--- src/rtl/alu_cmp_sequencer_if.sv ---
// Handshake bundle for the sliced magnitude comparator: operand channel in, result channel out.
`default_nettype none

interface alu_cmp_sequencer_if #(
  parameter int WIDTH = 24
);
  logic             in_valid;
  logic             in_ready;
  logic [WIDTH-1:0] a;
  logic [WIDTH-1:0] b;
  logic             out_valid;
  logic             out_ready;
  logic             gte;
  logic             eq;
  logic [3:0]       cycles;
  logic             busy;

  modport master (
    output in_valid, a, b, out_ready,
    input  in_ready, out_valid, gte, eq, cycles, busy
  );

  modport slave (
    input  in_valid, a, b, out_ready,
    output in_ready, out_valid, gte, eq, cycles, busy
  );
endinterface

`default_nettype wire

--- src/rtl/alu_cmp_sequencer.sv ---
// +----------------------------------------------------------------------------+
// | alu_cmp_sequencer                                                          |
// | Multi-cycle unsigned A>=B / A==B compare, one 6-bit slice per cycle, MSB   |
// | slice first, with valid/ready handshakes on operands and result.           |
// | Revision: 1.0                                                              |
// +----------------------------------------------------------------------------+
`default_nettype none

module alu_cmp_sequencer #(
  parameter int NSLICE     = 4,
  parameter bit EARLY_EXIT = 1'b1
) (
  input  wire logic           clk,
  input  wire logic           rst,
  alu_cmp_sequencer_if.slave  bus
);

  localparam int         c_width    = 6 * NSLICE;
  localparam logic [2:0] c_last_idx = 3'(NSLICE - 1);

  typedef enum logic [1:0] {
    ST_IDLE = 2'd0,
    ST_CMP  = 2'd1,
    ST_DONE = 2'd2
  } state_t;

  state_t             r_state, w_state_next;
  logic [c_width-1:0] r_a, w_a_next;
  logic [c_width-1:0] r_b, w_b_next;
  logic [2:0]         r_idx, w_idx_next;
  logic               r_decided, w_decided_next;
  logic               r_gt, w_gt_next;
  logic [3:0]         r_cnt, w_cnt_next;
  logic               r_gte, w_gte_next;
  logic               r_eq, w_eq_next;
  logic [3:0]         r_cycles, w_cycles_next;

  logic [c_width-1:0] w_a_sh, w_b_sh;
  logic [5:0]         w_a_s, w_b_s;
  logic               w_slice_ne, w_slice_gt;
  logic               w_dec_now, w_gt_now;

  // Slice select works on the latched operands only; the ports may already carry the next op.
  assign w_a_sh     = r_a >> (6 * r_idx);
  assign w_b_sh     = r_b >> (6 * r_idx);
  assign w_a_s      = w_a_sh[5:0];
  assign w_b_s      = w_b_sh[5:0];
  assign w_slice_ne = (w_a_s != w_b_s);
  assign w_slice_gt = (w_a_s > w_b_s);
  assign w_dec_now  = r_decided | w_slice_ne;
  assign w_gt_now   = r_decided ? r_gt : w_slice_gt;

  always_comb begin
    w_state_next   = r_state;
    w_a_next       = r_a;
    w_b_next       = r_b;
    w_idx_next     = r_idx;
    w_decided_next = r_decided;
    w_gt_next      = r_gt;
    w_cnt_next     = r_cnt;
    w_gte_next     = r_gte;
    w_eq_next      = r_eq;
    w_cycles_next  = r_cycles;

    unique case (r_state)
      ST_IDLE: begin
        if (bus.in_valid) begin
          w_a_next       = bus.a;
          w_b_next       = bus.b;
          w_idx_next     = c_last_idx;
          w_decided_next = 1'b0;
          w_cnt_next     = 4'd0;
          w_state_next   = ST_CMP;
        end
      end
      ST_CMP: begin
        w_cnt_next = r_cnt + 4'd1;
        // Only the first unequal slice sets the verdict; later slices are scanned but ignored.
        if (!r_decided && w_slice_ne) begin
          w_decided_next = 1'b1;
          w_gt_next      = w_slice_gt;
        end
        if ((EARLY_EXIT && w_slice_ne && !r_decided) || (r_idx == 3'd0)) begin
          w_state_next  = ST_DONE;
          w_gte_next    = w_dec_now ? w_gt_now : 1'b1;
          w_eq_next     = ~w_dec_now;
          w_cycles_next = r_cnt + 4'd1;
        end else begin
          w_idx_next = r_idx - 3'd1;
        end
      end
      ST_DONE: begin
        if (bus.out_ready) begin
          w_state_next = ST_IDLE;
        end
      end
      default: begin
        w_state_next = ST_IDLE;
      end
    endcase
  end

  always_ff @(posedge clk or posedge rst) begin
    if (rst) begin
      r_state   <= ST_IDLE;
      r_a       <= '0;
      r_b       <= '0;
      r_idx     <= 3'd0;
      r_decided <= 1'b0;
      r_gt      <= 1'b0;
      r_cnt     <= 4'd0;
      r_gte     <= 1'b0;
      r_eq      <= 1'b0;
      r_cycles  <= 4'd0;
    end else begin
      r_state   <= w_state_next;
      r_a       <= w_a_next;
      r_b       <= w_b_next;
      r_idx     <= w_idx_next;
      r_decided <= w_decided_next;
      r_gt      <= w_gt_next;
      r_cnt     <= w_cnt_next;
      r_gte     <= w_gte_next;
      r_eq      <= w_eq_next;
      r_cycles  <= w_cycles_next;
    end
  end

  // in_ready is gated by rst directly so it drops the instant reset is asserted.
  assign bus.in_ready  = (r_state == ST_IDLE) && !rst;
  assign bus.out_valid = (r_state == ST_DONE);
  assign bus.busy      = (r_state != ST_IDLE);
  assign bus.gte       = r_gte;
  assign bus.eq        = r_eq;
  assign bus.cycles    = r_cycles;

endmodule

`default_nettype wire

--- src/flat_wrapper.sv ---
// flat-port wrapper written by rule: the top's interface ports become plain ports
module alu_cmp_sequencer_flat 
#(
  parameter int NSLICE     = 4,
  parameter bit EARLY_EXIT = 1'b1
)
  (clk, rst, bus_in_valid, bus_a, bus_b, bus_out_ready, bus_in_ready, bus_out_valid, bus_gte, bus_eq, bus_cycles, bus_busy);
  alu_cmp_sequencer_if #(.WIDTH(24)) bus_i ();
  input  wire logic clk;
  input  wire logic rst;
  input wire logic [$bits(bus_i.in_valid)-1:0] bus_in_valid;
  input wire logic [$bits(bus_i.a)-1:0] bus_a;
  input wire logic [$bits(bus_i.b)-1:0] bus_b;
  input wire logic [$bits(bus_i.out_ready)-1:0] bus_out_ready;
  output wire logic [$bits(bus_i.in_ready)-1:0] bus_in_ready;
  output wire logic [$bits(bus_i.out_valid)-1:0] bus_out_valid;
  output wire logic [$bits(bus_i.gte)-1:0] bus_gte;
  output wire logic [$bits(bus_i.eq)-1:0] bus_eq;
  output wire logic [$bits(bus_i.cycles)-1:0] bus_cycles;
  output wire logic [$bits(bus_i.busy)-1:0] bus_busy;
  assign bus_i.in_valid = bus_in_valid;
  assign bus_i.a = bus_a;
  assign bus_i.b = bus_b;
  assign bus_i.out_ready = bus_out_ready;
  assign bus_in_ready = bus_i.in_ready;
  assign bus_out_valid = bus_i.out_valid;
  assign bus_gte = bus_i.gte;
  assign bus_eq = bus_i.eq;
  assign bus_cycles = bus_i.cycles;
  assign bus_busy = bus_i.busy;
  alu_cmp_sequencer #(.NSLICE(NSLICE), .EARLY_EXIT(EARLY_EXIT)) u_core (.clk(clk), .rst(rst), .bus(bus_i));
endmodule
--- config.mk ---
export PLATFORM = asap7
export DESIGN_NAME = alu_cmp_sequencer_flat
export DESIGN_NICKNAME = d
export VERILOG_FILES = /design/src/rtl/alu_cmp_sequencer_if.sv /design/src/rtl/alu_cmp_sequencer.sv /design/src/flat_wrapper.sv
export SDC_FILE = /design/constraint.sdc
export NUM_CORES = 1
export LEC_CHECK = 0
export ABC_AREA = 1
export BUFFER_PORTS_ARGS = -buffer_cell BUFx2_ASAP7_75t_R
export CELL_PAD_IN_SITES_DETAIL_PLACEMENT = 0
export CELL_PAD_IN_SITES_GLOBAL_PLACEMENT = 1
export CORE_ASPECT_RATIO = 2
export CORE_MARGIN = 1
export CORE_UTILIZATION = 40
export CORNER = BC
export CTS_CLUSTER_DIAMETER = 20
export DETAILED_ROUTE_END_ITERATION = 8
export GPL_TIMING_DRIVEN = 0
export PLACE_DENSITY = 0.7
export SLEW_MARGIN = 20
export SYNTH_ARGS = -nofsm -noshare
export SYNTH_HDL_FRONTEND = slang
export SYNTH_SLANG_ARGS = --single-unit
--- constraint.sdc ---
# times in ps, capacitances in fF
create_clock -name clk -period 270 [get_ports clk]
set_input_delay 27 -clock clk [delete_from_list [all_inputs] [get_ports clk]]
set_output_delay 27 -clock clk [all_outputs]
set_load 2 [all_outputs]
; ---- Yosys cells after proc, flatten, opt, wreduce, memory -nomap -nowiden
; Index checks and enable logic that the tools add are counted.
[totals]
in_bits = 52
mem_bits_rw = 0
latch_bits = 0
register_bits = 65
wordCells = 56
rom_bits = 0
mem_count = 0
[op_classes]
eq_ne = 8
add_sub_neg = 2
n_div = 0
shift = 2
reduce_logical = 16
n_lt_le_gt_ge = 1
mul = 1
bitwise_logic = 2
n_mux = 14
[op_table]
columns = cell, count
row1 = 24-bit by 6-bit right shift with 6-bit output, 2
row2 = 3-bit AND reduction, 3
row3 = 4-bit one-hot mux with 2 select lines, 1
row4 = 2-bit AND reduction, 4
row5 = 6-bit > comparator, 1
row6 = 2-bit two-way mux, 3
row7 = 3-bit two-way mux, 2
row8 = "2-bit inequality test, second input constant", 3
row9 = 6-bit inequality test, 1
row10 = 2-bit one-hot mux with 3 select lines, 1
row11 = 3-bit one-hot mux with 2 select lines, 1
row12 = "2-bit by 3-bit multiplier with 5-bit output, first input constant", 1
row13 = "4-bit by 1-bit adder with 4-bit output, second input constant", 1
row14 = 1-bit two-way mux, 4
row15 = 4-bit two-way mux, 1
row16 = "2-bit by 1-bit inequality test with 1-bit output, second input constant", 2
row17 = 2-bit nonzero test, 2
row18 = 3-bit zero test, 1
row19 = "3-bit by 1-bit subtractor with 3-bit output, second input constant", 1
row20 = "2-bit by 1-bit == test with 1-bit output, second input constant", 1
row21 = "2-bit == test, second input constant", 1
row22 = 1-bit logical AND, 2
row23 = 1-bit zero test, 2
row24 = 2-bit zero test, 1
row25 = other kinds (4), 4

; ---- Depth between registers and ports, before layout
; Gate-level depths: netlist (run 1).
[logic_depth]
word_depth = 7
depth_mapped = 14
ltp_nobuf = 13

; ---- Least setup slack after synthesis (run 1)
; No wires, ideal clock.
[synth_timing]
kind = register to register
startpoint = reg u_core.r_idx[0]
endpoint = reg u_core.r_cycles[1], in the netlist u_core.bus.cycles[1]
required_ps = 254.9
arrival_time_ps = 233.4
path_slack_ps = 21.5
path_stages_with_launch = 15
synth_period_minus_slack_ps = 248.5
setup_time_ps = 15.1
path_buffers = 3
path_cell_list = DFFASRHQNx1 BUFx6f BUFx6f NOR2x1 INVx1 AOI21x1 NOR2x1 AOI21x1 NOR2x1 NOR2x1 AOI21x1 OAI21x1 BUFx6f NOR2x2 AOI21x1
[synth_via]
elab_chain_len = 6
elab_cells_between_ends = 8
classes_between = mul (1) / eq/ne (1) / shift (2) / reduce/logical (4)
[synth_lines]
columns = element, line
row1 = from (decl), alu_cmp_sequencer.sv:30  ; logic [2:0] r_idx, w_idx_next;
row2 = from (signal assigned), alu_cmp_sequencer.sv:119  ; r_idx <= w_idx_next;
row3 = 2-bit by 3-bit multiplier with 5-bit output, "alu_cmp_sequencer.sv:44, alu_cmp_sequencer.sv:45"
row4 = 24-bit by 6-bit right shift with 6-bit output (on tied branches), "alu_cmp_sequencer.sv:44, alu_cmp_sequencer.sv:45"
row5 = 6-bit inequality test, alu_cmp_sequencer.sv:48  ; assign w_slice_ne = (w_a_s != w_b_s);
row6 = 1-bit logical AND, alu_cmp_sequencer.sv:83  ; if ((EARLY_EXIT && w_slice_ne && !r_decided) || (r_idx == 3'd0)) begin
row7 = 1-bit logical OR (*), alu_cmp_sequencer.sv:83
row8 = 2-bit AND reduction (no source line) (*), n/a
row9 = to (signal assigned), alu_cmp_sequencer.sv:125  ; r_cycles <= w_cycles_next;
row10 = to (decl), alu_cmp_sequencer.sv:36  ; logic [3:0] r_cycles, w_cycles_next;
; Mark *: on every way between the ends. The rest lies on a longest branch, timed or not.
; A chain may end at the register's enable or synchronous reset.

; ---- Final worst setup path (run 1)
; Ends and elaborated chain as after synthesis.

==> results.txt, run 1 <==
Core Footprint - 136 sq um
FFs w/ async S/R, synth - 100%
Total number of vias - 3874
Synthesis-to-finish area growth - 33.0%
HP Class - input port to flop
H-tree Lvls - 3
Gate Count Post-Synth - 390
DRC Markers - 0
Post-route cell area - 73.4 sq um
Synthesized cell area - 55.2 sq um
Yosys top cell area share - 44.6%
CP arrival - 299 ps
Num CTS Buffers - 9
Number of buffers added on ports - 60
Setup crit start kind - flop
M3 WL - 699 microns
Starting Density - 40.6%
Number of global-route vias before repair - 4070
Synthesis-stage register bit count - 65
Drt wl/cell - 1.65 microns
Ant diodes - 0
Number of library cell types mapped by synthesis - 24
1st-iter DRT viols - 48
Final Hold Fails - 0
Row cnt - 61
CTS tree - done
Via density - 5.40
Most instantiated library cell after synthesis - NOR2x1
Final #Nets - 643
Gr ovfl total - 0
GP Congestion - 0.542
Cell taking the most area after synthesis - DFFASRHQNx1
Ys flop type - DFFASRHQNx1
Crit path capture type - flop
Min cycle time layout - 265 ps
Worst skew pair latency - 47 ps
Placed insts - 638
CTS max path bufs - 2
Worst-path clk slew - 18 ps
Pwr per Cell Area - 37500 nW/um^2
Final setup margin - 5.12 ps
Clock Sinks - 65
Final setup fails - 0
Top Ports - 61
CP max FO - 5
Fill count - 795
Syn Area/Cell - 0.142 sq um
Layout cell share with drive strength beyond 1 - 31.4%
Cell Area, Placed - 66.6 sq um
Max-cap violations - 0
Total wire length - 1180 microns
Gr usage total - 7.83%
Max VDD drop - 7450 uV
RSZ-0062 raised after global routing - yes
Die Wd - 10.3 microns
M4 wirelength from detailed routing - 49 microns
Leak - 34.4 nW
Clock Skew - 3.16 ps
Pin count of the biggest net entering global routing - 34
Share of the cycle needed by the critical path after routing - 98.1%
Seq/Total Area, Yosys - 44.6%
Worst-Margin Slew - 50.6 ps
Root Driver - BUFx4
Placed wire-length estimate - 922 microns
Status - complete, no violations
Multi-input gate area - 26.8 sq um
Yosys Warn Count - 1
Crit Path Category - flop to flop
Setup WS pre-CTS - -1.88 ps
Die Ht - 18.6 microns
Highest Clock Rate - 3.78 GHz
Final core utilization - 53.9%
Commonest cells post-synth - 82 x NOR2x1, 65 x DFFASRHQNx1, 53 x AO21x1
Final Power - 2.75 mW
Post-route insts no fill - 718
Die ar. - 192 sq um
Final-report max-slew violation count - 0
Synth top area cells - DFFASRHQNx1 45%, NOR2x1 13%, AO21x1 8.4%
First-pass GRT wire length - 1890 microns
Req. time, crit path - 304 ps
Normalized max-slew margin - 84.2%
Routed Antenna Nets - 0
Sequential cell area - 24.6 sq um
DRT Pass-1 Iters - 4
M2 Wirelength - 374 microns
## stage by stage
step                      hold WS, ps  setup TNS (ps)
final                            2.03               0
after global routing           0.0969           -8.20
after CTS                       0.674               0
after detailed placement         37.2           -3.59
after global placement           38.2           -35.7
after floorplan                  29.9               0
## where the power goes
group | switching [mW] | leakage [nW] | internal [mW]
Clock | 0.146 | 1.33 | 0.125
Sequential | 0.167 | 7.43 | 0.609
Combinational | 0.944 | 25.7 | 0.763
Total | 1.26 | 34.4 | 1.50
## layout make-up
type,instances,area share [%]
Multi-Input combinational cell,267,36.5
Sequential cell,65,33.6
Timing Repair Buffer,126,13.6
Tap cell,122,4.85
Tie cell,65,3.87
Buffer,22,3.14
Inverter,35,2.15
Clock buffer,11,1.73
Clock inverter,5,0.616
## critical path, stage by stage (launching register included)
cell         delay, ps
DFFASRHQNx1         56
BUFx6f              22
BUFx6f              13
NOR2x1               8
OAI21x1              9
AOI21x1             19
XNOR2x1             23
NAND2x1              9
NOR2x1              12
AOI21x1             16
OAI21x1             20
BUFx6f              21
NOR2x2               8
AOI21x1              9
## registers in the layout, indices dropped and copies added, names as in the netlist
register and count:
u_core.bus.cycles 4, u_core.r_a 24, u_core.bus.eq 1, u_core.r_b 24, u_core.r_state 2, u_core.bus.gte 1
u_core.r_idx 3, u_core.r_gt 1, u_core.r_cnt 4, u_core.r_decided 1
## cells by family after synthesis
group	synth area share (%)
AOI/OAI and AO/OA	22.3
xor gates and xnor gates	3.59
adders and majority gates	0.238
buffers and inverters	6.74
DFF	44.6
other	0.0792
and+or+nand+nor	22.5
## path summary, 6_finish.rpt
path	slack, ps	start	endpoint	depth (start not counted)
max reg2reg	5	u_core.r_idx[0]	u_core.bus.cycles[1]	13
max	5	u_core.r_idx[0]	u_core.bus.cycles[1]	13
min reg2reg	38	u_core.bus.eq	u_core.bus.eq	1
max in group asynchronous	217	rst	u_core.r_a[0]	5
min	2	bus_b[23]	u_core.r_b[23]	3
min in group asynchronous	4	rst	u_core.r_b[12]	4
## per-layer routing
| layer | vias to the layer above | part of all wire (%) | GRT usage, % |
|---|---|---|---|
| M1 | 1580 | - | - |
| M6 | 0 | 0 | 0 |
| M3 | 132 | 59 | 19.1 |
| M5 | 0 | 5.0 | 3.32 |
| M2 | 2114 | 32 | 13.2 |
| M7 | - | 0 | 0 |
| M4 | 48 | 4.1 | 2.03 |
## placed cells by master, fill, tap and decap left out, drive strengths merged, types with 3 or more instances in the layout
| master | count |
|---|---|
| AND2 | 4 |
| OAI21 | 27 |
| TIEHI | 65 |
| BUF | 159 |
| AOI21 | 33 |
| AND3 | 4 |
| DFFASRHQN | 65 |
| XNOR2 | 4 |
| AO21 | 53 |
| NAND2 | 38 |
| INV | 40 |
| NOR2 | 85 |
| XOR2 | 8 |
| AO32 | 3 |
| NAND3 | 3 |
| OA21 | 3 |
## timing repair
item | 4_1_cts | 5_1_grt
pin swaps | 0 | 9
setup buffers | 4 | 6
hold buffers | 51 | 2
gates cloned | 0 | 1
resized for setup | 0 | 3
setup endpoints to repair | 6 | 5
endpoints found under the hold margin | 53 | 2
Note: power is estimated with default switching activity, not from simulation.
==> run 2: changes to the inputs <==
--- a/config.mk
+++ b/config.mk
@@ -16,7 +16,7 @@
 export CTS_CLUSTER_DIAMETER = 20
 export DETAILED_ROUTE_END_ITERATION = 8
 export GPL_TIMING_DRIVEN = 0
-export PLACE_DENSITY = 0.7
+export PLACE_DENSITY_LB_ADDON = 0.2
 export SLEW_MARGIN = 20
 export SYNTH_ARGS = -nofsm -noshare
 export SYNTH_HDL_FRONTEND = slang
==> run 2 against run 1 <==
Against the previous run: combinational power up 3%; sequential cell count unchanged; register-to-register slack hardly changed; global-route usage hardly changed; non-clock buffer count rose by 15; wire length fell by 0.68%; clock power grew 6%; final cell count is 2.1% higher; total power increased by 2.3%; critical endpoint is now u_core.bus.cycles[2]; largest power group unchanged.
==> results.txt, run 2 (synthesized netlist as in run 1, its figures left out) <==
Synthesis-to-finish area growth - 35.8%
Cells along the critical path - BUFx6f, BUFx4f, NOR2x1, OAI21x1, AOI21x1, XNOR2x1, NAND2x1, NOR2x1, AOI21x1, OAI21x1, BUFx6f, NOR2x2, AOI21x1
Gr usage total - 7.79% (-0.041 points)
Worst skew pair latency - 48 ps (about the same)
CTS tree - done
Worst-Margin Slew - 59.3 ps (+8.70 ps)
Die ar. - 192 sq um (unchanged)
Crit path capture type - flop
Clock Skew - 3.55 ps (+0.388 ps)
Min cycle time layout - 265 ps (+0.413 ps)
Req. time, crit path - 304 ps (about the same)
Normalized max-slew margin - 81.5% (-2.7 points)
Fill count - 757 (-4.8%)
Highest Clock Rate - 3.77 GHz (-0.16%)
Final Hold Fails - 0 (unchanged)
CP peak stage delay - 57 ps (about the same)
GP Congestion - 0.549 (+1.3%)
Number of buffers added on ports - 60 (unchanged)
RSZ-0062 raised after global routing - yes
Worst-path clk slew - 19 ps (about the same)
Pwr per Cell Area - 37600 nW/um^2 (+0.23%)
Die Wd - 10.3 microns (unchanged)
Final-report max-slew violation count - 0 (unchanged)
Setup crit start kind - flop
Via density - 5.39 (-0.12%)
Ant diodes - 0 (unchanged)
Pin count of the biggest net entering global routing - 34 (unchanged)
Critical-path top delay cell - DFFASRHQNx1
Layout cell share with drive strength beyond 1 - 33.6% (+2.2 points)
CTS max path bufs - 2 (unchanged)
HP Class - input port to flop
Core Footprint - 136 sq um (unchanged)
Leak - 35.7 nW (+3.6%)
Top flop regs - u_core.r_a x24, u_core.r_b x24
Drt wl/cell - 1.60 microns (-2.7%)
H-tree Lvls - 3 (unchanged)
DRT Pass-1 Iters - 4 (unchanged)
Crit Path Category - flop to flop
Setup TNS - 0 ps (unchanged)
Clock Sinks - 65 (unchanged)
DRC Markers - 0 (unchanged)
Most used cell, CP - AOI21x1
Number of global-route vias before repair - 4067 (-0.074%)
Final setup fails - 0 (unchanged)
Max-cap violations - 0 (unchanged)
First-pass GRT wire length - 1880 microns (-0.37%)
Total wire length - 1170 microns (-0.68%)
Status - complete, no violations
Commonest non-fill, non-tap cell in the layout - BUFx2
1st-iter DRT viols - 11 (-77%)
CP max FO - 6 (+1)
Max VDD drop - 7210 uV (-3.2%)
Top Ports - 61 (unchanged)
Placed wire-length estimate - 925 microns (+0.28%)
Final #Nets - 658 (+2.3%)
Root Driver - BUFx4
Die Ht - 18.6 microns (unchanged)
Routed Antenna Nets - 0 (unchanged)
Total number of vias - 3950 (+2.0%)
Final core utilization - 55.1% (+1.1 points)
Gr ovfl total - 0 (unchanged)
Starting Density - 40.6% (unchanged)
Share of the cycle needed by the critical path after routing - 98.3% (+0.15 points)
Row cnt - 61 (unchanged)
Num CTS Buffers - 9 (unchanged)
Highest-count cells in the layout ignoring fill and taps - 134 x BUFx2, 80 x NOR2x1, 65 x DFFASRHQNx1, 65 x TIEHIx1, 53 x AO21x1
CP arrival - 299 ps (about the same)
==> run 2: cell types whose count changed in the layout (fill, tap and decap cells not counted), sizes merged <==
cell / change
BUF: +15
==> run 2: per-stage QoR <==
step | total power, mW | hold WS [ps] | instances | instance area, sq um | worst slack, ps
2_1_floorplan | 2.19 | 29.9 | 454 | 58.0 | 21.5
3_3_place_gp | 2.38 | 38.3 | 636 | 65.9 | -35.7
3_5_place_dp | 2.40 | 36.0 | 638 | 66.6 | -0.783
4_1_cts | 2.72 | 0.0967 | 713 | 72.8 | 4.03
5_1_grt | 2.93 | 0.0859 | 733 | 74.9 | -3.07
6_report | 2.82 | 1.82 | 733 | 74.9 | 4.70
==> run 2: worst paths after layout <==
check | startpoint | endpoint | slack (ps) | cells past startpoint
setup reg to reg | u_core.r_idx[0] | u_core.bus.cycles[2] | 5 | 13
max in group asynchronous | rst | u_core.r_a[0] | 208 | 6
hold / removal | bus_b[17] | u_core.r_b[17] | 2 | 3
setup / recovery | u_core.r_idx[0] | u_core.bus.cycles[2] | 5 | 13
min in group asynchronous | rst | u_core.r_b[12] | 13 | 5
hold reg to reg | u_core.bus.eq | u_core.bus.eq | 38 | 1
==> run 2: final cells by class <==
class / instances / area (sq um) / area share, %
Tie cell: 65 / 2.84 / 3.79
Inverter: 35 / 1.57 / 2.10
Clock buffer: 11 / 1.39 / 1.85
Timing Repair Buffer: 141 / 11.2 / 15.0
Tap cell: 122 / 3.56 / 4.75
Buffer: 22 / 2.30 / 3.07
Multi-Input combinational cell: 267 / 27.0 / 36.0
Clock inverter: 5 / 0.437 / 0.584
Sequential cell: 65 / 24.6 / 32.9
==> run 2: critical path, delay by kind of cell (launching register included) <==
family | cells | cell delay [ps]
buffers and inverters | 3 | 60
flip-flops | 1 | 57
AO/OA/AOI/OAI | 5 | 71
AND/OR/NAND/NOR | 4 | 39
XOR/XNOR | 1 | 19
==> run 2: report_power, final <==
| part | switching, mW | total (mW) | internal, mW |
|---|---|---|---|
| Combinational | 0.955 | 1.76 | 0.800 |
| Clock | 0.146 | 0.287 | 0.141 |
| Sequential | 0.168 | 0.777 | 0.609 |
| Total | 1.27 | 2.82 | 1.55 |
==> run 2: routing by layer <==
layer	GRT usage, %	routed length, microns	up-vias
M1	-	-	1611
M2	13.1	360	2147
M3	19.2	705	146
M4	2.01	57	46
M5	3.17	49	0
M6	0	0	0
M7	0	0	-
==> run 2: repair_timing <==
action,4_1_cts,5_1_grt
endpoints found under the hold margin,60,8
hold buffers,55,7
gates cloned,0,1
resized for setup,0,11
setup buffers,4,12
setup endpoints to repair,6,9
pin swaps,0,9
==> run 3: changes to the inputs <==
--- a/config.mk
+++ b/config.mk
@@ -13,10 +13,10 @@
 export CORE_MARGIN = 1
 export CORE_UTILIZATION = 40
 export CORNER = BC
-export CTS_CLUSTER_DIAMETER = 20
+export CTS_BUF_LIST = BUFx8_ASAP7_75t_R
 export DETAILED_ROUTE_END_ITERATION = 8
 export GPL_TIMING_DRIVEN = 0
-export PLACE_DENSITY_LB_ADDON = 0.2
+export PLACE_DENSITY = 0.74
 export SLEW_MARGIN = 20
 export SYNTH_ARGS = -nofsm -noshare
 export SYNTH_HDL_FRONTEND = slang
==> run 3 against run 2 <==
Against the previous run: combinational power hardly changed; setup slack better by 3.5 ps; first-iteration DRC count rose to 4.9 times the previous value; critical path type unchanged; highest routed layer unchanged; die area stayed put; global-route usage shrank 0.066 points.
==> results.txt, run 3 (synthesized netlist as in run 1, its figures left out) <==
Row cnt - 61 (unchanged)
Fill count - 741 (-2.1%)
Pin count of the biggest net entering global routing - 34 (unchanged)
DRC Markers - 0 (unchanged)
GR Util M3 - 18.6% (-0.59 points)
Crit path capture type - flop
First-pass GRT wire length - 1860 microns (-1.3%)
Setup crit start kind - flop
Die Ht - 18.6 microns (unchanged)
Worst skew pair latency - 41 ps (-7 ps)
Gr ovfl total - 0 (unchanged)
Final #Nets - 643 (-2.3%)
Number of buffers added on ports - 60 (unchanged)
Launching point of the worst reg2reg path - u_core.r_idx[0]
Normalized max-slew margin - 83.9% (+2.4 points)
Worst Hold Path EP - u_core.r_state[1]
DRT Pass-1 Iters - 2 (-2)
Share of the cycle needed by the critical path after routing - 96.9% (-1.3 points)
Max VDD drop - 7450 uV (+3.3%)
Die ar. - 192 sq um (unchanged)
Via density - 5.39 (about the same)
CTS tree - done
Total number of vias - 3870 (-2.0%)
Status - complete, no violations
Final-report max-slew violation count - 0 (unchanged)
Worst Hold Path Cells - 3 (unchanged)
Hold_sp - bus_out_ready
Die Wd - 10.3 microns (unchanged)
Pwr per Cell Area - 38300 nW/um^2 (+1.9%)
Hold slack - 3.61 ps (+1.79 ps)
Min cycle time layout - 262 ps (-3.54 ps)
Total wire length - 1160 microns (-1.6%)
Starting Density - 40.6% (unchanged)
Reg-to-Reg End - u_core.bus.cycles[1]
GP Congestion - 0.566 (+3.2%)
Drt wl/cell - 1.61 microns (+0.44%)
Highest Clock Rate - 3.82 GHz (+1.4%)
Commonest non-fill, non-tap cell in the layout - BUFx2
Highest-count cells in the layout ignoring fill and taps - 122 x BUFx2, 81 x NOR2x1, 65 x DFFASRHQNx1, 65 x TIEHIx1, 53 x AO21x1
Core Footprint - 136 sq um (unchanged)
R2r worst-path depth - 13 (unchanged)
Routed Antenna Nets - 0 (unchanged)
Req. time, crit path - 296 ps (-7 ps)
Final setup fails - 0 (unchanged)
Top flop regs - u_core.r_a x24, u_core.r_b x24
Number of global-route vias before repair - 4051 (-0.39%)
Final Power - 2.83 mW (+0.55%)
Ant diodes - 0 (unchanged)
Num CTS Buffers - 9 (unchanged)
Worst-Margin Slew - 51.7 ps (-7.60 ps)
CP max FO - 6 (unchanged)
Layout cell share with drive strength beyond 1 - 31.5% (-2.0 points)
Max-cap violations - 0 (unchanged)
H-tree Lvls - 3 (unchanged)
M4 GRT Util - 1.96% (-0.041 points)
Global route hottest layer - M3
Final Hold Fails - 0 (unchanged)
Top Ports - 61 (unchanged)
RSZ-0062 raised after global routing - yes
CP arrival - 288 ps (-11 ps)
Gr usage total - 7.73% (-0.066 points)
Leak - 35.1 nW (-1.6%)
Clock Skew - 2.55 ps (-0.994 ps)
Worst-path clk slew - 12 ps (-7 ps)
Placed wire-length estimate - 928 microns (+0.29%)
Synthesis-to-finish area growth - 34.0%
HP Class - input port to flop
M2 GRT Util - 13.0% (-0.052 points)
1st-iter DRT viols - 54 (+43)
R2R Setup Slk - 8 ps (+4 ps)
Crit Path Category - flop to flop
Clock Sinks - 65 (unchanged)
CTS max path bufs - 2 (unchanged)
Setup TNS - 0 ps (unchanged)
Root Driver - BUFx8
==> run 3: layer usage <==
layer	up-vias	routed length (microns)
M7	-	0
M6	0	0
M5	0	64
M4	52	48
M3	142	685
M2	2097	356
M1	1579	-
==> run 3: worst max-delay path: stages (launching register included) <==
cell and delay, ps:
DFFASRHQNx1 54, BUFx6f 23, BUFx6f 15, AOI21x1 9, NAND2x1 8, AOI21x1 18, XNOR2x1 22, NAND2x1 9
NOR2x1 12, AOI21x1 15, OAI21x1 18, BUFx6f 21, NOR2x2 8, AOI21x1 9
==> run 3: where the power goes <==
group          switching, mW  internal, mW
registers              0.166         0.611
logic                  0.949         0.778
clock network          0.151         0.180
total                   1.27          1.57
==> run 3: worst max-delay path by stage <==
stage                          startpoint              endpoint  slack [ps]  cells past startpoint
final                     u_core.r_idx[0]  u_core.bus.cycles[1]           8                     13
after global routing      u_core.r_idx[0]  u_core.bus.cycles[3]        -0.8                     13
after CTS                 u_core.r_idx[0]  u_core.bus.cycles[1]         0.2                     14
after detailed placement  u_core.r_idx[0]  u_core.bus.cycles[1]         0.7                     13
after global placement                rst          bus_in_ready         -36                      4
after floorplan           u_core.r_idx[0]  u_core.bus.cycles[1]          22                     14
==> run 3: layout make-up <==
type                    instances  area (sq um)  area share, %
plain buffers                  22          2.27           3.07
clock buffers                  10          1.75           2.36
clock inverters                 6         0.510          0.690
inverters                      35          1.57           2.13
multi-input cells             267          26.9           36.3
flip-flops and latches         65          24.6           33.3
well taps                     122          3.56           4.81
tie cells                      65          2.84           3.84
repair buffers                126          9.97           13.5
==> run 3: repair_timing <==
item | CTS | global route
pin swaps | 0 | 13
endpoints found under the hold margin | 54 | 0
setup buffers | 2 | 11
gates resized for setup | 0 | 6
hold buffers | 50 | 0
gates cloned | 0 | 1
setup endpoints to repair | 2 | 7
==> run 3: through the flow <==
step                std cells  setup slack [ps]  area, sq um  util, %
floorplan                 454              21.5         58.0        -
global placement          636             -36.0         65.9     48.5
detailed placement        638             0.653         66.6     48.9
CTS                       706             0.180         72.7     53.4
global route              718            -0.829         74.0     54.4
finish                    718              8.24         74.0     54.4
